## src/rtl/neg10_seq_pkg.sv

```systemverilog
// Shared constants for the sequential two's-complement negation stage.
// State encoding, datapath width and the most-negative operand.
package neg10_seq_pkg;

  localparam int WIDTH = 10;

  localparam logic [1:0] IDLE = 2'd0;
  localparam logic [1:0] INV  = 2'd1;
  localparam logic [1:0] INC  = 2'd2;
  localparam logic [1:0] DONE = 2'd3;

  localparam logic [WIDTH-1:0] MIN_NEG = 10'b1000000000;

endpackage

```

## src/rtl/not10bit.sv

```systemverilog
// Bitwise inversion of a 10-bit word.
// Purely combinational; feeds the negation stage.
module not10bit (
  input  logic [9:0] data_in,
  output logic [9:0] res
);

  assign res = ~data_in;

endmodule

```

## src/rtl/neg10_seq.sv

```systemverilog
// Sequential 10-bit negation: invert, then bit-serial +1 over WIDTH cycles.
// res/overflow update together with a one-cycle done pulse.
module neg10_seq #(
  parameter int WIDTH = 10,
  parameter int CNT_W = 4
) (
  input  logic             clk,
  input  logic             rst_n,
  input  logic             start,
  input  logic [WIDTH-1:0] data_in,
  output logic             busy,
  output logic             done,
  output logic [WIDTH-1:0] res,
  output logic             overflow
);

  import neg10_seq_pkg::*;

  localparam logic [CNT_W-1:0] LAST = CNT_W'(WIDTH - 1);

  logic [1:0]       state;
  logic [WIDTH-1:0] operand;
  logic [WIDTH-1:0] work;
  logic [WIDTH-1:0] inv;
  logic [WIDTH-1:0] nxt_work;
  logic             carry;
  logic [CNT_W-1:0] cnt;

  not10bit u_not (
    .data_in (operand),
    .res     (inv)
  );

  // One ripple-incrementer bit per cycle at position cnt.
  always_comb begin
    nxt_work      = work;
    nxt_work[cnt] = work[cnt] ^ carry;
  end

  assign busy = (state != IDLE);

  always_ff @(posedge clk or negedge rst_n) begin
    if (!rst_n) begin
      state    <= IDLE;
      operand  <= '0;
      work     <= '0;
      carry    <= 1'b0;
      cnt      <= '0;
      res      <= '0;
      done     <= 1'b0;
      overflow <= 1'b0;
    end else begin
      unique case (1'b1)
        (state == IDLE): begin
          if (start) begin
            operand <= data_in;
            state   <= INV;
          end
        end
        (state == INV): begin
          work  <= inv;
          carry <= 1'b1;
          cnt   <= '0;
          state <= INC;
        end
        (state == INC): begin
          work  <= nxt_work;
          carry <= work[cnt] & carry;
          // Last bit: publish the finished word with the done pulse.
          if (cnt == LAST) begin
            res      <= nxt_work;
            overflow <= (operand == MIN_NEG);
            done     <= 1'b1;
            state    <= DONE;
          end else begin
            cnt <= cnt + 1'b1;
          end
        end
        (state == DONE): begin
          done  <= 1'b0;
          state <= IDLE;
        end
        default: state <= IDLE;
      endcase
    end
  end

endmodule

```

## config.mk

```make
export PLATFORM = asap7
export DESIGN_NAME = neg10_seq
export DESIGN_NICKNAME = d
export VERILOG_FILES = /design/src/rtl/neg10_seq_pkg.sv /design/src/rtl/not10bit.sv /design/src/rtl/neg10_seq.sv
export SDC_FILE = /design/constraint.sdc
export NUM_CORES = 1
export LEC_CHECK = 0
export BUFFER_PORTS_ARGS = -buffer_cell BUFx2_ASAP7_75t_R
export CAP_MARGIN = 10
export CORE_MARGIN = 1.2
export CORE_UTILIZATION = 53
export CORNER = BC
export DETAILED_ROUTE_END_ITERATION = 7
export PLACE_DENSITY = 0.77
export REMOVE_ABC_BUFFERS = 1
export SYNTH_ARGS = -nofsm -noshare
export SYNTH_HDL_FRONTEND = slang
export SYNTH_SLANG_ARGS = --single-unit
```

## constraint.sdc

```tcl
# times in ps, capacitances in fF
create_clock -name clk -period 200 [get_ports clk]
set_input_delay 40 -clock clk [delete_from_list [all_inputs] [get_ports clk]]
set_output_delay 40 -clock clk [all_outputs]
set_load 5 [all_outputs]
```

==> results of run 1 <==
worst min-delay path by stage:
stage / startpoint / end / slack (ps) / cells past startpoint
6_report: data_in[9] / operand[9] / 7 / 2
5_1_grt: data_in[9] / operand[9] / 5 / 2
4_1_cts: data_in[9] / operand[9] / 8 / 2
3_5_place_dp: done / done / 38 / 1
3_3_place_gp: done / done / 38 / 1
2_1_floorplan: rst_n / carry / 23 / 0
cell usage after synthesis, types with 2 or more instances:
cell type     n  area share, %
AND2x2       14            3.6
AND3x1       15            3.9
AND4x1        3           0.90
AND5x1        5            1.7
AO21x1       25            6.4
AO221x1       5            2.1
AO222x2       2            1.0
AO32x1        2           0.69
AOI211x1      2            1.0
AOI21x1       3            1.0
AOI221x1      4            2.4
BUFx2        15            3.2
DFFASRHQNx1  39             43
INVx1        30            3.9
NAND2x1      13            3.3
NOR2x1       18            4.6
OA211x2      10            3.4
OA21x2       13            3.9
OR2x2        11            2.8
OR3x1        10            2.6
OR4x1         2           0.60
OR5x1         2           0.69
where the power goes:
part / internal [W] / switching (W)
combinational: 0.000658 / 0.000635
sequential: 0.000438 / 0.0000943
clock: 0.0000642 / 0.000108
logic make-up (layout without fill, tap and decap cells):
| family | after synthesis | in the layout |
|---|---|---|
| compound gates | 68 | 68 |
| xor+xnor | 1 | 1 |
| fa+ha+maj | 1 | 1 |
| buf+inv | 48 | 103 |
| flops | 39 | 39 |
| other cells | 1 | 39 |
| simple gates | 93 | 93 |
flip-flops by register name (all words and copies together), names as in the netlist:
register / flops
carry: 1
cnt: 4
work: 10
done: 1
state: 2
operand: 10
res: 10
overflow: 1
worst max-delay path, cell delays in order, from the launching register on:
cell         delay, ps
DFFASRHQNx1         46
BUFx6f              19
NAND2x1             10
OA21x2              17
AOI211x1            22
OR5x1               35
OA211x2             27
AO222x2             30
area by class of cell:
type	count	area [um^2]
Fill cell	341	19.4
Multi-Input combinational cell	163	16.9
Sequential cell	39	14.8
Timing Repair Buffer	64	5.48
Tie cell	39	1.71
Tap cell	58	1.69
Inverter	31	1.40
Clock buffer	6	0.539
Clock inverter	2	0.190
stage by stage:
stage | utilization [%] | total power, W | cell area [um^2] | TNS, ps
after floorplan | - | 0.00144 | 34.4 | -920
after global placement | 65.4 | 0.00174 | 40.7 | -34.5
after detailed placement | 65.4 | 0.00176 | 40.7 | -54.3
after CTS | 67.2 | 0.00195 | 41.8 | -98.5
after global routing | 68.7 | 0.00207 | 42.7 | -172
final | 68.7 | 0.00200 | 42.7 | -104
timing repair:
| action | CTS | global route |
|---|---|---|
| resized for setup | 3 | 6 |
| setup buffers | 3 | 6 |
| gates cloned | 0 | 0 |
| endpoints found under the setup margin | 17 | 19 |
| hold endpoints to repair | 0 | 0 |
| pin swaps | 0 | 1 |
metal layers:
metal | share of wire (%) | up-vias
M5 | 2.3 | 0
M3 | 52 | 186
M7 | 0 | -
M6 | 0 | 0
M2 | 33 | 1423
M1 | - | 1016
M4 | 12 | 20
==> qor_table.md, run 1 <==
| Result | Value | Unit |
|---|---|---|
| N_diodes | 0 | - |
| Clock transition at the register clock pins on the worst setup and hold paths after CTS | 31 | ps |
| Routed via count divided by cell count | 6.58 | - |
| DRT iter0 DRCs | 77 | - |
| Count of synthesis-stage warnings from yosys | 1 | - |
| Die H | 10.4 | um |
| Starting density of the core | 54.7 | % |
| Simple-gate portion of the synthesized area | 24.7 | % |
| Count of standard-cell rows | 29 | - |
| Synthesized-area fraction occupied by ao, oa, aoi and oai cells | 22.8 | % |
| Routed length on M3 | 365 | um |
| Total leakage power | 21.6 | nW |
| Critical Path Fanout Max | 12 | - |
| Main synth FF type | DFFASRHQNx1 | - |
| Worst Reg2Reg Path Length in Cells | 7 | - |
| Global routing usage on M4 | 3.13 | % |
| I/O Pins | 26 | - |
| Area enclosed by the die boundary | 108 | um^2 |
| M2 wire length | 236 | um |
| DR pass1 iterations | 4 | - |
| Ratio of final minimum period to clock period | 105 | % |
| Worst-case headroom to the max-slew limit | 57.8 | % |
| Async S/R FF share, synth | 100 | % |
| Type of the most critical hold path | input pin to flop | - |
| RR Endpoint | work[3] | - |
| Detailed-routed wire length on M4 | 87 | um |
| Setup repair after global routing missed its margin | true | - |
| Measured slew at the worst slew-check pin | 135 | ps |
| Total number of vias | 2645 | - |
| Post-detailed-route DRC marker count | 0 | - |
| GRT M2 Usage | 17.3 | % |
| Synthesis-to-finish area growth | 25.5 | % |
| Total count of max-transition violations in the final report | 0 | - |
| Residual antenna-violating net count after detailed routing | 0 | - |
| Data arrival time of the critical path | 248 | ps |
| Fraction of final layout cells with drive strength greater than 1 | 38.1 | % |
| Core area | 62.2 | um^2 |
| Number of I/O port buffers | 25 | - |
| WHS | 7.12 | ps |
| Largest net degree at the start of global routing | 40 | - |
| Beginning of the critical path | cnt[1] | - |
| CTS root buffer | BUFx2 | - |
| Worst setup path endpoint | work[3] | - |
| GR Overflow Total | 0 | - |
| Highest-count cells in the layout ignoring fill and taps | DFFASRHQNx1, TIEHIx1, BUFx3 | - |
| Fin crit period | 211 | ps |
| Routability congestion estimate from global placement | 0.554 | - |
| Aggregate routed wire length | 705 | um |
| CP Data Required Time | 237 | ps |
| Startpoint of the lowest-slack register-to-register path | cnt[1] | - |
| Unique cell type count in the Yosys netlist | 30 | - |
| Number of placed instances, taps included | 385 | - |
| Clock latency on the worst-skew pair | 42 | ps |
| Number of H-tree branching levels | 2 | - |
| Final worst setup slack | -10.9 | ps |
| M3 capacity usage during global routing | 16.8 | % |
| Total count of hold-check failures in the final report | 0 | - |
| Clock Path Buffers | 2 | - |
| Busiest layer in global routing | M2 | - |
| Synthesized flop and latch total | 39 | - |
| Clock sinks | 39 | - |
| Critical path launch point type | flop | - |
| Setup violators final | 16 | - |
| Portion of the post-synthesis area used by sequential elements | 43.5 | % |
| Total power divided by cell area | 46800 | nW/um^2 |
| Worst ir drop on vdd | 9.86 | mV |
| Outcome | complete, but fails checks | - |
| Global-route wire length before repair | 1.14 | mm |
| Post-Layout Cell Count | 402 | - |
| Area of the mapped netlist | 34.0 | um^2 |
| Count of hold buffers inserted by post-cts repair | 0 | - |
| Via count of the first global-routing pass | 2434 | - |
| Violations in the final reports | negative setup slack | - |
| Class of the most critical setup path | flop to flop | - |
| Worst slack at placement | -7.35 | ps |
| MaxCap Viol Count | 0 | - |
| Max Clock Skew | 4.72 | ps |
| Die X-Extent | 10.4 | um |
| Synthesized-area fraction occupied by xor and xnor cells | 0.471 | % |
| Fmax | 4740 | MHz |
| Synthesized instance count | 251 | - |
| Routed wire length per instance | 1.75 | um |
| Syn_area_per_cell | 0.136 | um^2 |
| Critical Path Sink Type | flop | - |
| Adder-cell share of the synthesized area | 0.386 | % |
| Number of buffers added by the clock tree synthesis step | 5 | - |
| Detailed placer's ending HPWL | 527 | um |
| Gr usage total | 8.08 | % |
| Setup slack of the worst register-to-register path | -11 | ps |
| TritonCTS clock tree | built | - |
| Combinational family with the most area after synthesis | simple AND/OR/NAND/NOR gates | - |
| Final layout net count | 356 | - |
Note: power is estimated with default switching activity, not from simulation.
==> inputs of run 2 (changes only) <==
--- a/config.mk
+++ b/config.mk
@@ -8,7 +8,7 @@
 export BUFFER_PORTS_ARGS = -buffer_cell BUFx2_ASAP7_75t_R
 export CAP_MARGIN = 10
 export CORE_MARGIN = 1.2
-export CORE_UTILIZATION = 53
+export CORE_UTILIZATION = 55
 export CORNER = BC
 export DETAILED_ROUTE_END_ITERATION = 7
 export PLACE_DENSITY = 0.77
==> constraint.sdc (replaced) <==
# times in ps, capacitances in fF
create_clock -name clk -period 270 [get_ports clk]
set_input_delay 54 -clock clk [delete_from_list [all_inputs] [get_ports clk]]
set_output_delay 54 -clock clk [all_outputs]
set_load 5 [all_outputs]
==> run 2 against run 1 <==
  * The run now ends clean
  * Maximum frequency is 11% lower
  * Non-clock buffer count fell by 32
  * Utilization shrank 2.3 points
  * Worst setup slack better by 43 ps
  * Combinational power fell by 40%
  * Clock power down 37%
  * Design area is 8.5% lower
  * Critical path type unchanged
  * Largest power group unchanged
==> qor_table.md, run 2 (synthesis results as in run 1) <==
| Result | Value | Unit |
|---|---|---|
| Gr usage total | 7.80 | % |
| Number of post-CTS setup repair buffers | 0 | - |
| Critical Path Sink Type | flop | - |
| N_diodes | 0 | - |
| Number of I/O port buffers | 25 | - |
| Total count of max-transition violations in the final report | 0 | - |
| Outcome | complete, no violations | - |
| Worst ir drop on vdd | 5.92 | mV |
| Starting density of the core | 57.9 | % |
| Fill count | 366 | - |
| Max Clock Skew | 3.80 | ps |
| Count of buffering cells on the critical path with inverters included | 1 | - |
| Detailed-routed wire length on M4 | 78 | um |
| Number of placed instances, taps included | 360 | - |
| Die H | 10.3 | um |
| Worst-case headroom to the max-slew limit | 59.2 | % |
| Total leakage power | 18.3 | nW |
| Number of buffers added by the clock tree synthesis step | 5 | - |
| Routed length on M3 | 329 | um |
| Setup violators final | 0 | - |
| GR Overflow Total | 0 | - |
| WHS | 22.4 | ps |
| Routability congestion estimate from global placement | 0.558 | - |
| Fraction of final layout cells with drive strength greater than 1 | 30.1 | % |
| Post-detailed-route DRC marker count | 0 | - |
| Post-DP Area | 38.5 | um^2 |
| Final instance area | 39.1 | um^2 |
| Clock sinks | 39 | - |
| MaxCap Viol Count | 0 | - |
| Via count of the first global-routing pass | 2255 | - |
| Count of hold buffers inserted by post-cts repair | 0 | - |
| Aggregate routed wire length | 660 | um |
| Largest net degree at the start of global routing | 40 | - |
| Synthesis-to-finish area growth | 14.8 | % |
| TritonCTS clock tree | built | - |
| Fmax | 4210 | MHz |
| Family with the most delay on the worst path | compound AO/OA/AOI/OAI gates | - |
| Measured slew at the worst slew-check pin | 130 | ps |
| Routed via count divided by cell count | 6.80 | - |
| Post-Layout Cell Count | 368 | - |
| Largest stage delay, worst path | 58 | ps |
| Critical path launch point type | flop | - |
| Cell-by-cell listing of the critical path | BUFx6f -> NAND2x1 -> OA211x2 -> AOI211x1 -> NOR2x1 -> OA211x2 -> AO222x2 | - |
| CP Data Required Time | 307 | ps |
| Final layout net count | 324 | - |
| Critical-path top delay cell | DFFASRHQNx1 | - |
| Part of the total power dissipated in the clock network | 8.3 | % |
| Share of total power consumed by net switching | 44.0 | % |
| Seq pwr share | 32.4 | % |
| DRT iter0 DRCs | 94 | - |
| Accumulated negative setup slack | 0 | ps |
| CTS root buffer | BUFx2 | - |
| Class of the most critical setup path | flop to flop | - |
| Highest-count cells in the layout ignoring fill and taps | DFFASRHQNx1, TIEHIx1, BUFx2 | - |
| Share of total power in combinational logic | 59.3 | % |
| Die X-Extent | 10.3 | um |
| DR pass1 iterations | 4 | - |
| Resize count post-CTS | 0 | - |
| Worst slack at placement | 39.5 | ps |
| Global-route wire length before repair | 1.08 | mm |
| Clock transition at the register clock pins on the worst setup and hold paths after CTS | 28 | ps |
| Total count of hold-check failures in the final report | 0 | - |
| I/O Pins | 26 | - |
| Detailed placer's ending HPWL | 484 | um |
| Critical Path Fanout Max | 18 | - |
| Critical Path Most Common Cell | OA211x2 | - |
| M2 wire length | 238 | um |
| Clock Path Buffers | 2 | - |
| Residual antenna-violating net count after detailed routing | 0 | - |
| Fin crit period | 238 | ps |
| Routed wire length per instance | 1.79 | um |
| Number of H-tree branching levels | 2 | - |
| Count of standard-cell rows | 28 | - |
| Setup repair after global routing missed its margin | false | - |
| Total number of vias | 2501 | - |
| Ratio of final minimum period to clock period | 88.0 | % |
| Power dissipated by switching net loads | 0.000574 | W |
| Internal power component | 0.000729 | W |
| Core area | 58.8 | um^2 |
| Data arrival time of the critical path | 275 | ps |
| Area enclosed by the die boundary | 105 | um^2 |
| Largest registers ranked by flip-flop count | operand: 10 flops, res: 10 flops, work: 10 flops | - |
| Total power divided by cell area | 33400 | nW/um^2 |
| Clock latency on the worst-skew pair | 40 | ps |
| Final worst setup slack | 32.3 | ps |
| Type of the most critical hold path | input pin to flop | - |
-- run 2: cell type report --
type                    count  area [um^2]  area share, %
multi-input cells         163         16.5           42.2
flip-flops and latches     39         14.8           37.8
repair buffers             32         2.49           6.38
tie cells                  39         1.71           4.37
well taps                  56         1.63           4.18
inverters                  31         1.39           3.55
clock buffers               6        0.437           1.12
clock inverters             2        0.146          0.373
-- run 2: worst paths after layout --
check / slack (ps) / to / cells after the start / from
worst max-delay path: 32 / work[3] / 7 / cnt[1]
worst min-delay path: 22 / operand[4] / 2 / data_in[4]
worst max register to register: 32 / work[3] / 7 / cnt[1]
worst min register to register: 39 / done / 1 / done
max in group asynchronous: 212 / res[8] / 1 / rst_n
min in group asynchronous: 32 / operand[9] / 1 / rst_n
-- run 2: worst register-to-register path, stage by stage, from the launching register on --
cell         delay [ps]
DFFASRHQNx1          58
BUFx6f               24
NAND2x1               9
OA211x2              27
AOI211x1             24
NOR2x1               33
OA211x2              30
AO222x2              30
-- run 2: layer usage --
layer	up-vias	GRT usage (%)	share of wire [%]
M2	1353	18.3	36
M6	0	0	0
M4	16	2.16	12
M7	-	0	0
M3	180	15.5	50
M1	952	-	-
M5	0	2.00	2.0
-- run 2: per-stage QoR --
step | util (%) | power, W
floorplan | - | 0.00106
global placement | 65.5 | 0.00119
detailed placement | 65.5 | 0.00120
CTS | 66.4 | 0.00130
global route | 66.4 | 0.00135
finish | 66.4 | 0.00130
-- run 2: power groups by stage --
stage	combinational, W	sequential (W)	clock, W
CTS	0.000768	0.000422	0.000109
detailed placement	0.000767	0.000428	0
global route	0.000803	0.000430	0.000116
global placement	0.000760	0.000429	0
finish	0.000772	0.000423	0.000108
floorplan	0.000617	0.000446	0
==> inputs of run 3 (changes only) <==
==> constraint.sdc (replaced) <==
# times in ps, capacitances in fF
create_clock -name clk -period 270 [get_ports clk]
set_input_delay 27 -clock clk [delete_from_list [all_inputs] [get_ports clk]]
set_output_delay 27 -clock clk [all_outputs]
set_load 5 [all_outputs]
==> run 3 against run 2 <==
  * Clock power increased by 22%
  * Critical path depth unchanged
  * Register-to-register slack improved by 14 ps
  * Via count up 0.72%
  * Global-route usage is essentially flat
  * Worst setup slack gained 14 ps
  * Non-clock buffer count rose by 11
  * Sequential power decreased by 2%
  * Wire length up 0.61%
  * Sequential cell count stayed put
  * Maximum frequency rose by 6.0%
  * First-iteration DRC count down 46%
  * Largest cell class unchanged
==> qor_table.md, run 3 (synthesis results as in run 1) <==
| Result | Value | Unit |
|---|---|---|
| Fmax | 4460 | MHz |
| MaxCap Viol Count | 0 | - |
| Largest net degree at the start of global routing | 40 | - |
| Area taken by multi-input logic gates | 16.5 | um^2 |
| Number of placed instances, taps included | 361 | - |
| Total power divided by cell area | 33300 | nW/um^2 |
| Number of post-CTS setup repair buffers | 0 | - |
| M2 wire length | 236 | um |
| Final layout net count | 335 | - |
| Detailed placer's ending HPWL | 477 | um |
| Post-detailed-route DRC marker count | 0 | - |
| GR Overflow Total | 0 | - |
| Count of buffering cells on the critical path with inverters included | 1 | - |
| Detailed-routed wire length on M4 | 71 | um |
| Routability congestion estimate from global placement | 0.544 | - |
| Synthesis-to-finish area growth | 17.6 | % |
| Highest-count cells in the layout ignoring fill and taps | BUFx2, DFFASRHQNx1, TIEHIx1 | - |
| Total leakage power | 19.0 | nW |
| Measured slew at the worst slew-check pin | 122 | ps |
| Clock sinks | 39 | - |
| Clock latency on the worst-skew pair | 40 | ps |
| Post-DP Area | 38.5 | um^2 |
| Highest metal used | M5 | - |
| Worst-case headroom to the max-slew limit | 61.8 | % |
| Number of H-tree branching levels | 2 | - |
| Total count of max-transition violations in the final report | 0 | - |
| Total count of hold-check failures in the final report | 0 | - |
| Fill count | 321 | - |
| Core area | 58.8 | um^2 |
| Residual antenna-violating net count after detailed routing | 0 | - |
| Final instance area | 40.0 | um^2 |
| Cell-by-cell listing of the critical path | BUFx3 -> NAND2x1 -> OA211x2 -> AOI211x1 -> NOR2x1 -> OA211x2 -> AO222x2 | - |
| Sequential cell area in the final layout | 14.8 | um^2 |
| Critical-path top delay cell | DFFASRHQNx1 | - |
| CP Data Required Time | 306 | ps |
| Routed via count divided by cell count | 6.65 | - |
| Total number of vias | 2519 | - |
| Setup violators final | 0 | - |
| N_diodes | 0 | - |
| Area enclosed by the die boundary | 105 | um^2 |
| Critical Path Sink Type | flop | - |
| Largest registers ranked by flip-flop count | operand: 10 flops, res: 10 flops, work: 10 flops | - |
| Outcome | complete, no violations | - |
| TritonCTS clock tree | built | - |
| Number of I/O port buffers | 25 | - |
| Critical Path Most Common Cell | OA211x2 | - |
| Routed length on M3 | 337 | um |
| Family with the most delay on the worst path | compound AO/OA/AOI/OAI gates | - |
| DRT iter0 DRCs | 51 | - |
| Accumulated negative setup slack | 0 | ps |
| Final core occ | 68.0 | % |
| CTS root buffer | BUFx2 | - |
| Global-route wire length before repair | 1.11 | mm |
| Count of standard-cell rows | 28 | - |
| Setup repair after global routing missed its margin | false | - |
| Via count of the first global-routing pass | 2364 | - |
| Gr usage total | 7.76 | % |
| Ratio of final minimum period to clock period | 83.0 | % |
| Post-Layout Cell Count | 379 | - |
| Routed wire length per instance | 1.75 | um |
| Fin crit period | 224 | ps |
| Number of buffers added by the clock tree synthesis step | 5 | - |
| Die H | 10.3 | um |
| Critical Path Fanout Max | 11 | - |
| Largest stage delay, worst path | 47 | ps |
| Class of the most critical setup path | flop to flop | - |
| Data arrival time of the critical path | 260 | ps |
| DR pass1 iterations | 4 | - |
| Worst ir drop on vdd | 6.56 | mV |
| Most common cell after layout, fill and taps aside | BUFx2 | - |
| Max Clock Skew | 4.05 | ps |
| Starting density of the core | 57.9 | % |
| Critical path launch point type | flop | - |
| Clock Path Buffers | 2 | - |
| Clock transition at the register clock pins on the worst setup and hold paths after CTS | 29 | ps |
| Type of the most critical hold path | input pin to async pin | - |
| I/O Pins | 26 | - |
| Aggregate routed wire length | 664 | um |
| Fraction of final layout cells with drive strength greater than 1 | 32.5 | % |
| Die X-Extent | 10.3 | um |
## run 3: changes by cell type in the layout (fill, tap and decap cells not counted), sizes merged
cell  previous run  this run
BUF             38        50
INV             33        32
## run 3: worst paths after layout
kind                            start         end  slack, ps  cells after the start
setup / recovery               cnt[1]     work[3]         46                      7
hold / removal                  rst_n  operand[6]          5                      1
setup reg to reg               cnt[1]     work[3]         46                      7
hold reg to reg                  done        done         38                      1
max in group asynchronous       rst_n      cnt[2]        239                      1
min in group clk           data_in[6]  operand[6]          8                      3
## run 3: timing repair
action / in CTS / in global routing
setup endpoints to repair: 0 / 0
endpoints found under the hold margin: 10 / 0
gates resized for setup: 0 / 0
hold buffers: 10 / 0
## run 3: per-layer routing
metal  global-route usage, %  vias up
M7                         0        -
M6                         0        0
M5                      2.27        0
M4                      1.64       20
M3                      16.1      168
M2                      17.5     1357
M1                         -      974
## run 3: cell type report
| type | count | area share, % |
|---|---|---|
| clock buffers | 7 | 1.68 |
| clock inverters | 1 | 0.219 |
| inverters | 31 | 3.46 |
| multi-input cells | 163 | 41.2 |
| flip-flops and latches | 39 | 37.0 |
| well taps | 56 | 4.08 |
| tie cells | 39 | 4.27 |
| repair buffers | 43 | 8.13 |
## run 3: worst register-to-register path: cells and delay by family, from the launching register on
family                 cells  stage delay, ps
buffers and inverters      1              23
AOI/OAI and AO/OA          4             112
and+or+nand+nor            2              40
DFF                        1              47
## run 3: report_power, final
part | leakage (nW) | total (W) | internal, W | switching (W)
clock | 0.554 | 0.000132 | 0.0000573 | 0.0000749
combinational | 14.1 | 0.000783 | 0.000373 | 0.000411
sequential | 4.32 | 0.000415 | 0.000325 | 0.0000908
total | 19.0 | 0.00133 | 0.000754 | 0.000577
## run 3: through the flow
| stage | power (W) | setup slack [ps] | hold slack, ps |
|---|---|---|---|
| 2_1_floorplan | 0.00106 | 17.9 | 10.1 |
| 3_3_place_gp | 0.00119 | 55.8 | 38.2 |
| 3_5_place_dp | 0.00120 | 50.8 | 38.5 |
| 4_1_cts | 0.00133 | 47.1 | 7.77 |
| 5_1_grt | 0.00138 | 38.0 | 6.01 |
| 6_report | 0.00133 | 45.9 | 5.44 |
